$ cat src/rtl/alu_operand_stage.sv
// ID/EX operand stage: registers one decoded instruction, resolves EX/MEM and MEM/WB
// forwarding, selects PC/immediate operands and stalls on load-use hazards.
module alu_operand_stage #(
   parameter int XLEN = 32
) (
   input  logic            clk,
   input  logic            rst,
   input  logic            in_valid,
   output logic            in_ready,
   input  logic [XLEN-1:0] in_pc,
   input  logic [4:0]      in_rs1_addr,
   input  logic [4:0]      in_rs2_addr,
   input  logic [4:0]      in_rd_addr,
   input  logic [XLEN-1:0] in_rs1_data,
   input  logic [XLEN-1:0] in_rs2_data,
   input  logic            in_rs1_used,
   input  logic            in_rs2_used,
   input  logic [XLEN-1:0] in_imm,
   input  logic            in_use_imm,
   input  logic            in_use_pc,
   input  logic [3:0]      in_alu_op,
   input  logic            in_reg_write,
   input  logic            exm_reg_write,
   input  logic            exm_mem_read,
   input  logic [4:0]      exm_rd,
   input  logic [XLEN-1:0] exm_result,
   input  logic            wb_reg_write,
   input  logic [4:0]      wb_rd,
   input  logic [XLEN-1:0] wb_result,
   input  logic            flush,
   output logic            out_valid,
   input  logic            out_ready,
   output logic [XLEN-1:0] SrcA,
   output logic [XLEN-1:0] SrcB,
   output logic [3:0]      ALUOp,
   output logic [XLEN-1:0] out_store_data,
   output logic [4:0]      out_rd,
   output logic            out_reg_write,
   output logic [XLEN-1:0] out_pc
);

   logic            vld_q, vld_d;
   logic [XLEN-1:0] src_a_q, src_a_d;
   logic [XLEN-1:0] src_b_q, src_b_d;
   logic [XLEN-1:0] store_q, store_d;
   logic [XLEN-1:0] pc_q, pc_d;
   logic [3:0]      alu_op_q, alu_op_d;
   logic [4:0]      rd_q, rd_d;
   logic            reg_write_q, reg_write_d;

   logic [XLEN-1:0] fwd_rs1, fwd_rs2;
   logic            hazard_src;
   logic            capture;

   // A load in EX/MEM has no result yet, so it is never a forwarding source.
   function automatic logic [XLEN-1:0] fwd_sel(
      input logic [4:0]      rs,
      input logic [XLEN-1:0] rf_data,
      input logic            exm_we,
      input logic            exm_ld,
      input logic [4:0]      exm_dst,
      input logic [XLEN-1:0] exm_val,
      input logic            wb_we,
      input logic [4:0]      wb_dst,
      input logic [XLEN-1:0] wb_val
   );
      if (exm_we && !exm_ld && exm_dst == rs && rs != 5'd0)
         return exm_val;
      else if (wb_we && wb_dst == rs && rs != 5'd0)
         return wb_val;
      else
         return rf_data;
   endfunction

   always_comb begin
      fwd_rs1 = fwd_sel(in_rs1_addr, in_rs1_data, exm_reg_write, exm_mem_read, exm_rd,
                        exm_result, wb_reg_write, wb_rd, wb_result);
      fwd_rs2 = fwd_sel(in_rs2_addr, in_rs2_data, exm_reg_write, exm_mem_read, exm_rd,
                        exm_result, wb_reg_write, wb_rd, wb_result);

      // Hazard term without in_valid keeps in_ready free of any in_valid path;
      // capture still requires in_valid, so acceptance behaviour is identical.
      hazard_src = exm_mem_read && (exm_rd != 5'd0) &&
                   ((in_rs1_used && exm_rd == in_rs1_addr) ||
                    (in_rs2_used && exm_rd == in_rs2_addr));

      in_ready = (!vld_q || out_ready) && !hazard_src && !flush;
      capture  = in_valid && in_ready;

      src_a_d     = src_a_q;
      src_b_d     = src_b_q;
      store_d     = store_q;
      pc_d        = pc_q;
      alu_op_d    = alu_op_q;
      rd_d        = rd_q;
      reg_write_d = reg_write_q;
      if (capture) begin
         src_a_d     = in_use_pc  ? in_pc  : fwd_rs1;
         src_b_d     = in_use_imm ? in_imm : fwd_rs2;
         store_d     = fwd_rs2;
         pc_d        = in_pc;
         alu_op_d    = in_alu_op;
         rd_d        = in_rd_addr;
         reg_write_d = in_reg_write;
      end

      if (flush)
         vld_d = 1'b0;
      else if (capture)
         vld_d = 1'b1;
      else if (vld_q && !out_ready)
         vld_d = 1'b1;
      else
         vld_d = 1'b0;
   end

   always_ff @(posedge clk or posedge rst) begin
      if (rst) begin
         vld_q       <= 1'b0;
         src_a_q     <= '0;
         src_b_q     <= '0;
         store_q     <= '0;
         pc_q        <= '0;
         alu_op_q    <= 4'b0000;
         rd_q        <= 5'd0;
         reg_write_q <= 1'b0;
      end else begin
         vld_q       <= vld_d;
         src_a_q     <= src_a_d;
         src_b_q     <= src_b_d;
         store_q     <= store_d;
         pc_q        <= pc_d;
         alu_op_q    <= alu_op_d;
         rd_q        <= rd_d;
         reg_write_q <= reg_write_d;
      end
   end

   assign out_valid      = vld_q;
   assign SrcA           = src_a_q;
   assign SrcB           = src_b_q;
   assign out_store_data = store_q;
   assign out_pc         = pc_q;
   assign ALUOp          = alu_op_q;
   assign out_rd         = rd_q;
   // Bubbles may keep stale data, but must never request a register write.
   assign out_reg_write  = reg_write_q && vld_q;

endmodule

$ cat config.mk
export PLATFORM = ihp-sg13g2
export DESIGN_NAME = alu_operand_stage
export DESIGN_NICKNAME = d
export VERILOG_FILES = /design/src/rtl/alu_operand_stage.sv
export SDC_FILE = /design/constraint.sdc
export NUM_CORES = 1
export LEC_CHECK = 0
export ABC_AREA = 1
export BUFFER_PORTS_ARGS = -buffer_cell sg13g2_buf_4
export CAP_MARGIN = 10
export CORE_MARGIN = 25
export CORE_UTILIZATION = 25
export CTS_BUF_LIST = sg13g2_buf_8
export DETAILED_ROUTE_END_ITERATION = 16
export PLACE_DENSITY = 0.43
export SLEW_MARGIN = 20
export SYNTH_ARGS = -nofsm -noshare
export SYNTH_HDL_FRONTEND = slang
export SYNTH_SLANG_ARGS = --single-unit
$ cat constraint.sdc
create_clock -name clk -period 3.68 [get_ports clk]
set_input_delay 0.552 -clock clk [delete_from_list [all_inputs] [get_ports clk]]
set_output_delay 0.552 -clock clk [all_outputs]
set_load 0.05 [all_outputs]
$ cat ihp-sg13g2_excerpts/config.mk
# From ihp-sg13g2/config.mk (excerpt)
# A value set with ?= is a default, which the design's own settings replace.
export DONT_USE_CELLS += \
sg13g2_lgcp_1 \
sg13g2_sighold \
sg13g2_slgcp_1 \
sg13g2_dfrbp_2
export IO_PLACER_V ?= Metal2
export IO_PLACER_H ?= Metal3
export CORE_MARGIN ?= 17.5
export PLACE_DENSITY ?= 0.65
export MIN_ROUTING_LAYER    ?= Metal2
export MAX_ROUTING_LAYER    ?= Metal5
$ cat ihp-sg13g2_excerpts/tech.lef
# From ihp-sg13g2/lef/sg13g2_tech.lef (excerpt)
LAYER Metal1
  TYPE ROUTING ;
  DIRECTION HORIZONTAL ;
  PITCH 0.42 ;
  WIDTH 0.16 ;
END Metal1
LAYER Metal2
  TYPE ROUTING ;
  DIRECTION VERTICAL ;
  PITCH 0.48 ;
  WIDTH 0.20 ;
END Metal2
LAYER Metal3
  TYPE ROUTING ;
  DIRECTION HORIZONTAL ;
  PITCH 0.42 ;
  WIDTH 0.20 ;
END Metal3
LAYER Metal4
  TYPE ROUTING ;
  DIRECTION VERTICAL ;
  PITCH 0.48 ;
  WIDTH 0.20 ;
END Metal4
LAYER Metal5
  TYPE ROUTING ;
  DIRECTION HORIZONTAL ;
  PITCH 0.42 ;
  WIDTH 0.20 ;
END Metal5
# From ihp-sg13g2/lef/sg13g2_stdcell.lef (excerpt)
SITE CoreSite
  CLASS CORE ;
  SIZE 0.48 BY 3.78 ;
END CoreSite
$ cat ihp-sg13g2_excerpts/setRC.tcl
# From ihp-sg13g2/setRC.tcl (excerpt)
# kohm/um and pF/um, for estimates until the routed wires are extracted.
set_layer_rc -layer Metal2 -resistance 2.53519E-03 -capacitance 1.69121E-04
set_layer_rc -layer Metal3 -resistance 1.54329E-03 -capacitance 1.82832E-04
set_layer_rc -layer Metal4 -resistance 6.31424E-04 -capacitance 1.66454E-04
set_layer_rc -layer Metal5 -resistance 6.84051E-04 -capacitance 8.57431E-05
set_wire_rc -signal -resistance 2.07259E-03 -capacitance 1.73072E-04
set_wire_rc -clock -resistance 2.48603E-03 -capacitance 1.44812E-04
$ cat ihp-sg13g2_excerpts/cells.lib
/* Excerpt of the cell library that the flow read, with its values unchanged. It holds, for a
   selection of cell families, the type with the most total area after synthesis (run 1). It also
   covers part of the worst setup path after synthesis (run 1). Some of that path's arcs have their
   delay table, with only the index points near the path's slews and loads. Of an arc's conditions,
   only those that set its delay on the path are kept. The other tables are samples, cut to their
   first index points. Everything else is left out. */
/* ihp-sg13g2/lib/sg13g2_stdcell_typ_1p20V_25C.lib */
library (sg13g2_stdcell_typ_1p20V_25C) {
  delay_model : table_lookup;
  capacitive_load_unit (1,pf);
  leakage_power_unit : "1pW";
  time_unit : "1ns";
  voltage_unit : "1V";
  nom_temperature : 25;
  nom_voltage : 1.2;
  operating_conditions (sg13g2_stdcell_typ_1p20V_25C) {
    process : 1;
    temperature : 25;
    voltage : 1.2;
  }
  power_lut_template (POWER_7x7ds1) {
    variable_1 : input_transition_time;
    variable_2 : total_output_net_capacitance;
  }
  lu_table_template (TIMING_DELAY_7x7ds1) {
    variable_1 : input_net_transition;
    variable_2 : total_output_net_capacitance;
  }
  power_lut_template (passive_POWER_7x1ds1) {
    variable_1 : input_transition_time;
  }
  cell (sg13g2_buf_4) {
    area : 14.5152;
    pin (X) {
      direction : "output";
      function : "A";
      timing () {
        related_pin : "A";
        timing_sense : positive_unate;
        timing_type : combinational;
        cell_fall (TIMING_DELAY_7x7ds1) {
          index_1 ("0.0186, 0.0966");
          index_2 ("0.001, 0.0936, 0.156");
          values ( \
            "0.0624446, 0.126646, 0.162059", \
            "0.0998451, 0.165055, 0.200625" \
          );
        }
      }
    }
    pin (A) {
      direction : "input";
      capacitance : 0.00370215;
    }
  }
  cell (sg13g2_buf_8) {
    area : 23.5872;
    cell_leakage_power : 692.69;
    pin (X) {
      direction : "output";
      function : "A";
    }
    pin (A) {
      direction : "input";
      capacitance : 0.00856578;
    }
  }
  cell (sg13g2_dfrbpq_1) {
    area : 48.9888;
    cell_leakage_power : 510.516;
    pin (Q) {
      direction : "output";
      function : "IQ";
    }
    pin (CLK) {
      direction : "input";
      capacitance : 0.00276968;
      internal_power () {
        rise_power (passive_POWER_7x1ds1) {
          index_1 ("0.0186, 0.0966");
          values ( \
            "0.0110468, 0.0106605" \
          );
        }
      }
    }
    pin (D) {
      direction : "input";
      capacitance : 0.00141962;
    }
    pin (RESET_B) {
      direction : "input";
      capacitance : 0.00508666;
    }
    ff (IQ,IQN) {
      clear : "RESET_B'";
      clocked_on : "CLK";
      next_state : "D";
    }
  }
  cell (sg13g2_inv_1) {
    area : 5.4432;
    pin (Y) {
      direction : "output";
      function : "!(A)";
      timing () {
        related_pin : "A";
        timing_sense : negative_unate;
        timing_type : combinational;
        cell_fall (TIMING_DELAY_7x7ds1) {
          index_1 ("0.0186, 0.0966");
          index_2 ("0.0234, 0.039, 0.0648");
          values ( \
            "0.0721482, 0.106608, 0.163526", \
            "0.11785, 0.155482, 0.21366" \
          );
        }
      }
    }
    pin (A) {
      direction : "input";
      capacitance : 0.00286745;
    }
  }
  cell (sg13g2_nand2_1) {
    area : 7.2576;
    cell_leakage_power : 81.2456;
    pin (Y) {
      direction : "output";
      function : "!(A*B)";
      timing () {
        related_pin : "A";
        timing_sense : negative_unate;
        timing_type : combinational;
        cell_rise (TIMING_DELAY_7x7ds1) {
          index_1 ("0.0186, 0.0966, 0.174");
          index_2 ("0.001, 0.0234");
          values ( \
            "0.022718, 0.0868603", \
            "0.0437056, 0.129513", \
            "0.0541793, 0.163308" \
          );
        }
        cell_fall (TIMING_DELAY_7x7ds1) {
          index_1 ("0.0186, 0.0966, 0.174");
          index_2 ("0.001, 0.0234");
          values ( \
            "0.0301493, 0.124142", \
            "0.0529312, 0.165599", \
            "0.0657727, 0.201198" \
          );
        }
      }
      timing () {
        related_pin : "B";
        timing_sense : negative_unate;
        timing_type : combinational;
        cell_rise (TIMING_DELAY_7x7ds1) {
          index_1 ("0.0186, 0.0966");
          index_2 ("0.001, 0.0234");
          values ( \
            "0.0264791, 0.090237", \
            "0.0522366, 0.133473" \
          );
        }
      }
      internal_power () {
        related_pin : "B";
        rise_power (POWER_7x7ds1) {
          index_1 ("0.0186, 0.0966");
          index_2 ("0.001, 0.0234");
          values ( \
            "0.00191815, 0.00206323", \
            "0.00176814, 0.00192937" \
          );
        }
      }
    }
    pin (A) {
      direction : "input";
      capacitance : 0.00288593;
    }
    pin (B) {
      direction : "input";
      capacitance : 0.00297812;
    }
  }
  cell (sg13g2_nor2_1) {
    area : 7.2576;
    cell_leakage_power : 82.9235;
    pin (Y) {
      direction : "output";
      function : "!(A+B)";
      timing () {
        related_pin : "A";
        timing_sense : negative_unate;
        timing_type : combinational;
        cell_rise (TIMING_DELAY_7x7ds1) {
          index_1 ("0.0186, 0.0966");
          index_2 ("0.001, 0.0234, 0.039");
          values ( \
            "0.0419479, 0.172917, 0.262696", \
            "0.0656106, 0.20404, 0.294121" \
          );
        }
      }
    }
    pin (A) {
      direction : "input";
      capacitance : 0.00304068;
    }
    pin (B) {
      direction : "input";
      capacitance : 0.00291906;
    }
  }
  cell (sg13g2_o21ai_1) {
    area : 9.072;
    cell_leakage_power : 126.64;
    pin (Y) {
      direction : "output";
      function : "!((A1+A2)*B1)";
    }
    pin (A1) {
      direction : "input";
      capacitance : 0.00337155;
    }
    pin (A2) {
      direction : "input";
      capacitance : 0.0033406;
    }
    pin (B1) {
      direction : "input";
      capacitance : 0.00320963;
    }
  }
  cell (sg13g2_xor2_1) {
    area : 14.5152;
    pin (X) {
      direction : "output";
      function : "(A^B)";
      timing () {
        related_pin : "A";
        timing_sense : positive_unate;
        timing_type : combinational;
        when : "!B";
        cell_fall (TIMING_DELAY_7x7ds1) {
          index_1 ("0.0186, 0.0966");
          index_2 ("0.001, 0.0234");
          values ( \
            "0.0876569, 0.14919", \
            "0.116582, 0.179129" \
          );
        }
      }
    }
    pin (A) {
      direction : "input";
      capacitance : 0.00574527;
    }
    pin (B) {
      direction : "input";
      capacitance : 0.00513561;
    }
  }
}
Use of the excerpt's cells after synthesis (run 1)
Instances and area
  dfrbpq_1: count 139, area 6809.4 µm²
  nand2_1: count 387, area 2808.7 µm²
  o21ai_1: count 74, area 671.3 µm²
  nor2_1: count 81, area 587.9 µm²
  buf_8: count 22, area 518.9 µm²
  inv_1: count 61, area 332.0 µm²
  buf_4: count 8, area 116.1 µm²
  xor2_1: count 5, area 72.6 µm²
  other types (17): count 428, area 4047.9 µm²
  all cells: count 1205, area 15964.9 µm²

Cell delays on the worst setup path before layout (run 1)
No wires, ideal clock.
Launch
  path kind: input to output
  arrival at the input port: 0.5520 ns
Arc by arc
  xor2_1: arc A -> X, edge in and out fall -> fall, input transition 0.0000 ns, fanout 1, load capacitance 0.0031 pF, cell delay 0.0864 ns
  nor2_1: arc A -> Y, edge in and out fall -> rise, input transition 0.0371 ns, fanout 3, load capacitance 0.0088 pF, cell delay 0.0937 ns
  nand3_1: arc C -> Y, edge in and out rise -> fall, input transition 0.0925 ns, fanout 1, load capacitance 0.0029 pF, cell delay 0.0932 ns
  nand2_1: arc B -> Y, edge in and out fall -> rise, input transition 0.0554 ns, fanout 1, load capacitance 0.0029 pF, cell delay 0.0448 ns
  nand2_1: arc A -> Y, edge in and out rise -> fall, input transition 0.0328 ns, fanout 1, load capacitance 0.0036 pF, cell delay 0.0454 ns
  buf_4: arc A -> X, edge in and out fall -> fall, input transition 0.0361 ns, fanout 7, load capacitance 0.0181 pF, cell delay 0.0827 ns
  buf_1: arc A -> X, edge in and out fall -> fall, input transition 0.0294 ns, fanout 10, load capacitance 0.0284 pF, cell delay 0.1238 ns
  nand2_1: arc A -> Y, edge in and out fall -> rise, input transition 0.0948 ns, fanout 1, load capacitance 0.0029 pF, cell delay 0.0505 ns
  inv_1: arc A -> Y, edge in and out rise -> fall, input transition 0.0413 ns, fanout 1, load capacitance 0.0500 pF, cell delay 0.1453 ns
At the end point
  arrival time: 1.3179 ns
  data required time: 3.1280 ns
  path slack: 1.8101 ns

==> results of run 1 <==
synth_stat cells (25+ instances only):
| cell type | instances | area (um^2) |
|---|---|---|
| nor2_1 | 81 | 588 |
| inv_1 | 61 | 332 |
| nand3_1 | 167 | 1520 |
| buf_1 | 34 | 247 |
| or2_1 | 26 | 236 |
| nand4_1 | 32 | 348 |
| nand2b_1 | 42 | 381 |
| o21ai_1 | 74 | 671 |
| dfrbpq_1 | 139 | 6810 |
| nor2b_1 | 53 | 481 |
| buf_2 | 25 | 227 |
| nand2_1 | 387 | 2810 |
sequential cells by signal, indices dropped and copies added (netlist names):
| name | count |
|---|---|
| SrcB | 32 |
| out_valid | 1 |
| out_store_data | 32 |
| ALUOp | 4 |
| out_rd | 5 |
| SrcA | 32 |
| reg_write_q | 1 |
| out_pc | 32 |
path summary, 6_finish.rpt:
check                              to
setup / recovery             in_ready
hold / removal              out_pc[1]
setup reg to reg           out_pc[26]
hold reg to reg             out_pc[1]
max in group asynchronous     SrcB[4]
min in group asynchronous   out_rd[4]
report_power, final:
group,total [mW],internal [mW],switching [mW]
sequential,2.41,2.32,0.0918
combinational,1.28,0.510,0.767
clock,1.52,0.982,0.532
worst min-delay path: stages, from the launching register on:
cell      delay [ps]
dfrbpq_1         170
nand2_1           40
o21ai_1           40
stage by stage:
| stage | hold WS [ps] | utilization | worst slack, ps |
|---|---|---|---|
| final | 286 | 0.357 | 1530 |
| after global placement | 282 | 0.338 | 1230 |
| after global routing | 306 | 0.357 | 1370 |
| after CTS | 292 | 0.357 | 1480 |
| after floorplan | 267 | - | 548 |
| after detailed placement | 283 | 0.338 | 1230 |
cells by family after synthesis:
family | Yosys count | share of synthesized area
compound gates | 85 | 0.0483
xor+xnor | 16 | 0.0145
buf+inv | 152 | 0.0935
flops | 139 | 0.427
simple gates | 813 | 0.417
layout make-up:
| class | count | area, um^2 | area share |
|---|---|---|---|
| clock inverters | 11 | 59.9 | 0.00267 |
| repair buffers | 510 | 6410 | 0.286 |
| multi-input cells | 914 | 7660 | 0.342 |
| inverters | 62 | 339 | 0.0151 |
| flip-flops and latches | 139 | 6810 | 0.304 |
| clock buffers | 49 | 1160 | 0.0515 |
routing by layer:
layer | up-vias | wire, um
Metal1 | 4910 | -
Metal2 | 4165 | 30600
Metal3 | 86 | 29100
Metal4 | 0 | 667
Metal5 | - | 0
==> results.yml, run 1 <==
sta:
  relSlewSlack: 0.795
  finalClockSkew_ps: 7.96
  finalSetupTns_ps: 0
  post-route-min-period_ps: 2150
  worst_slew_pin_slew_ps: 515
  slew_viol_final: 0
  finalSetupViolations: 0
  drv_fanout: 1
  rsz0062_at_grt: "false"
  timing.final.crit_share: 0.585
  timing.fmax_mhz: 464
  finalHoldViolCount: 0
cells_and_area:
  design_area_mm2: 0.0224
  layout_commonest_cell: "nand2_1"
  nets: 1910
  fillCellCount: 4258
  diodes: 0
  area_growth_pct: 40.5
  layout-drive-gt1-share: 0.261
  final_cells: 1685
  layout.cells.most_common_list: "nand2_1 (387), buf_4 (373), nand3_1 (167)"
power:
  p_leak_nw: 2660
  ir_drop_uv: 8760
  power.density_mw_per_mm2: 232
  p_total_mw: 5.20
global_routing:
  grt_first_pass_wirelength_mm: 83.9
  grt_use_metal2: 0.195
  grt_util_all_layers: 0.0848
  grt_use_metal4: 0.00106
  metal3_usage: 0.148
  grt_pass1_vias: 10100
  grt_max_degree: 17
  grt-ovfl-total: 0
  busiest_layer: "Metal2"
  antenna_found_initial: 0
setup_path:
  crit_chain: "buf_4 -> xnor2_1 -> nand2_1 -> nor2_1 -> nand3_1 -> nand2_1 -> nand2_1 -> buf_1 -> nand2_1 -> inv_1 -> buf_4"
  path_delay_family: "simple AND/OR/NAND/NOR gates"
  reg2reg_depth: 6
  crit_required_ps: 3130
  slowest_stage: "buf_1"
  critical_path_depth: 11
  start_kind: "input pin"
  cpMostUsedCell: "nand2_1"
  critical_path_class: "input pin to output pin"
  critical_path_buf_inv_count: 4
  max_stage_delay_ps: 210
  cp_max_fo: 8
  r2r_slack_ps: 1770
  r2r-start: "out_valid"
  cp-startpoint: "exm_rd[0]"
  cp-end-kind: "output pin"
  critPathArrivalTime_ps: 1600
floorplanning:
  coreArea_mm2: 0.0629
  dieHeight_um: 303
  taps: 0
  start_util: 0.254
  io_pins: 374
  row_count: 66
  die_area_mm2: 0.0916
  die_w_um: 303
synthesis:
  netlist_area_mm2: 0.0160
  synth_warnings: 1
  netlist_instances: 1205
  synth_ff_type: "dfrbpq_1"
  syn_nets: 1439
  yosysUniqueCellTypes: 25
  synth.avg_cell_area_um2: 13.2
  synth_seq_area_share: 0.427
  ys_ff_latch: 139
clock_tree:
  cts_setup_buffers: 0
  worstSkewPairLatency_ps: 320
  ctsHoldBuffers: 0
  path_clk_slew_ps: 20
  clockRootBuffer: "buf_8"
  ctsResizeCount: 0
  cts_tree: "done"
  cts_buffer_depth: 3
  cts_max_level: 5
  numCtsBuffers: 49
  clkSinkCount: 139
min_path:
  whs_path_depth: 2
  min_path_type: "flip-flop to flip-flop"
  min_from: "out_pc[1]"
route:
  drtIter0Drc: 408
  drc_errors: 0
  routedWlPerCell_um: 35.8
  routed_wl_mm: 60.4
  dr.pass1.iters: 4
  ant_nets: 0
  num_vias: 9161
  routed_via_density: 5.44
place:
  placed_cells: 1625
  gp_congestion: 0.588
  place_area_mm2: 0.0212
  port_buffers: 373
  hpwl_mm: 52.5
flow_run:
  maxCapViolations: 0
run_status:
  status: "finished, violations left"
  violations: "fanout limit"
Note: power is estimated with default switching activity, not from simulation.
==> run 2, diff against run 1 <==
ABC_AREA = 0   (was 1)
PLACE_DENSITY = 0.44   (was 0.43)
clock period = 2.07 ns   (was 3.68 ns; I/O delays follow)
==> results.yml, run 2 <==
run_status:
  status: "finished, violations left"
  violations: "fanout limit"
floorplanning:
  die_w_um: 288
  taps: 0
  dieHeight_um: 288
  row_count: 62
  coreArea_mm2: 0.0556
  die_area_mm2: 0.0830
  io_pins: 374
  start_util: 0.255
synthesis:
  yosysUniqueCellTypes: 31
  synth_ff_type: "dfrbpq_1"
  synth.avg_cell_area_um2: 16.7
  ys_top_cells_by_count: "dfrbpq_1 (139), a21oi_1 (129), o21ai_1 (128)"
  synth.area.top_cells: "dfrbpq_1 (48%), mux2_1 (13%), a21oi_1 (8.3%)"
  synth_warnings: 1
  yosysTopAreaCellShare: 0.481
  netlist_instances: 850
  syn_nets: 1084
  netlist_area_mm2: 0.0142
  yosysMostFrequentCell: "dfrbpq_1"
  ys_ff_latch: 139
  synth_seq_area_share: 0.481
  yosysTopAreaCell: "dfrbpq_1"
setup_path:
  cp-end-kind: "flip-flop"
  max_stage_delay_ps: 210
  cpMostUsedCell: "buf_1"
  cp-startpoint: "exm_rd[4]"
  critPathArrivalTime_ps: 1660
  critical_path_class: "input pin to flip-flop"
  crit_chain: "buf_4 -> xor2_1 -> nor4_2 -> a22oi_1 -> o21ai_1 -> buf_2 -> buf_1 -> buf_1 -> mux2_1"
  endpoint: "out_pc[7]"
  r2r-start: "out_valid"
  crit_required_ps: 2250
  reg2reg_depth: 7
  cp_max_fo: 8
  slowest_stage: "buf_1"
  r2r_slack_ps: 710
  r2r-end: "out_pc[7]"
  start_kind: "input pin"
route:
  routedLengthmetal2_mm: 27.0
  routed_wl_mm: 52.7
  drc_errors: 0
  routedWlPerCell_um: 38.8
  dr.pass1.iters: 4
  wl_metal4_um: 433
  wl_metal3_mm: 25.2
  num_vias: 7888
  ant_nets: 0
  routed_via_density: 5.81
  drtIter0Drc: 368
clock_tree:
  ctsResizeCount: 0
  cts_tree: "done"
  clockRootBuffer: "buf_8"
  cts_buffer_depth: 3
  path_clk_slew_ps: 30
  ctsHoldBuffers: 0
  clkSinkCount: 139
  cts_max_level: 5
  worstSkewPairLatency_ps: 300
  cts_setup_buffers: 0
  numCtsBuffers: 49
power:
  internal-power_mw: 6.77
  p_seq_frac: 0.463
  power.density_mw_per_mm2: 434
  p_sw_frac: 0.267
  ir_drop_uv: 8320
  p_comb_frac: 0.242
  p_switching_mw: 2.47
  p_leak_nw: 2300
  p_clk_frac: 0.296
place:
  placed_cells: 1297
  gp_congestion: 0.592
  port_buffers: 373
  hpwl_mm: 44.5
global_routing:
  grt_first_pass_wirelength_mm: 74.2
  grt-ovfl-total: 0
  antenna_found_initial: 0
  grt_max_degree: 17
  grt_pass1_vias: 8762
  grt_util_all_layers: 0.0817
cells_and_area:
  final_cells: 1357
  nets: 1582
  layout_commonest_cell: "buf_4"
  layout-drive-gt1-share: 0.340
  fin_util: 0.383
  layout.cells.most_common_list: "buf_4 (378), dfrbpq_1 (139), a21oi_1 (129)"
  diodes: 0
  area_growth_pct: 50.3
sta:
  timing.final.crit_share: 0.713
  rsz0062_at_grt: "false"
  relSlewSlack: 0.878
  worst_slew_pin_slew_ps: 307
  drv_fanout: 1
  finalClockSkew_ps: 7.67
  finalSetupViolations: 0
  timing.fmax_mhz: 678
  slew_viol_final: 0
  finalHoldViolCount: 0
  finalSetupTns_ps: 0
  post-route-min-period_ps: 1470
min_path:
  min_path_type: "input pin to flip-flop"
  min_from: "flush"
flow_run:
  maxCapViolations: 0
run 2: cell families (layout without fill, tap and decap cells):
group	after synthesis	in the layout	synth area share
XOR/XNOR	19	19	0.0195
AO/OA/AOI/OAI	324	324	0.216
flip-flops	139	139	0.481
AND/OR/NAND/NOR	94	94	0.0562
multiplexers	105	105	0.135
buffers and inverters	169	676	0.0924
run 2: how the worst min path moves through the flow:
stage,cells past startpoint,to,slack (ps)
finish,2,out_valid,140
global route,2,out_valid,100
CTS,2,out_valid,110
detailed placement,2,out_store_data[16],280
global placement,2,out_store_data[20],280
floorplan,1,reg_write_q,300
run 2: worst max-delay path: cells and delay by family:
family | cells | cell delay, ps
multiplexers | 1 | 200
AND/OR/NAND/NOR | 1 | 160
AO/OA/AOI/OAI | 2 | 250
XOR/XNOR | 1 | 120
buffers and inverters | 4 | 620
run 2: cell type report:
class	count	area (um^2)
inverters	101	552
flip-flops and latches	139	6810
multi-input cells	542	6050
repair buffers	515	6660
clock buffers	49	1160
fillers	3587	34300
clock inverters	11	59.9
run 2: layer usage:
metal   global-route usage  up-vias  share of wire
Metal4                   0        2         0.0082
Metal5                   0        -        0.00011
Metal3               0.141       58           0.48
Metal2               0.190     3749           0.51
Metal1                   -     4079              -
run 2: stage by stage:
stage	area (um^2)	total power [mW]	setup slack (ps)	hold slack [ps]
detailed placement	20100	6.56	251	279
finish	21300	9.24	595	140
global route	21300	9.61	500	101
floorplan	14200	5.47	339	298
global placement	20100	6.57	293	276
CTS	21300	9.33	583	109
run 2: power by group through the flow:
stage	combinational, mW	sequential [mW]	clock [mW]
floorplan	0.489	4.98	0
global placement	2.26	4.30	0
detailed placement	2.26	4.30	0
CTS	2.26	4.28	2.78
global route	2.37	4.32	2.92
finish	2.23	4.28	2.73
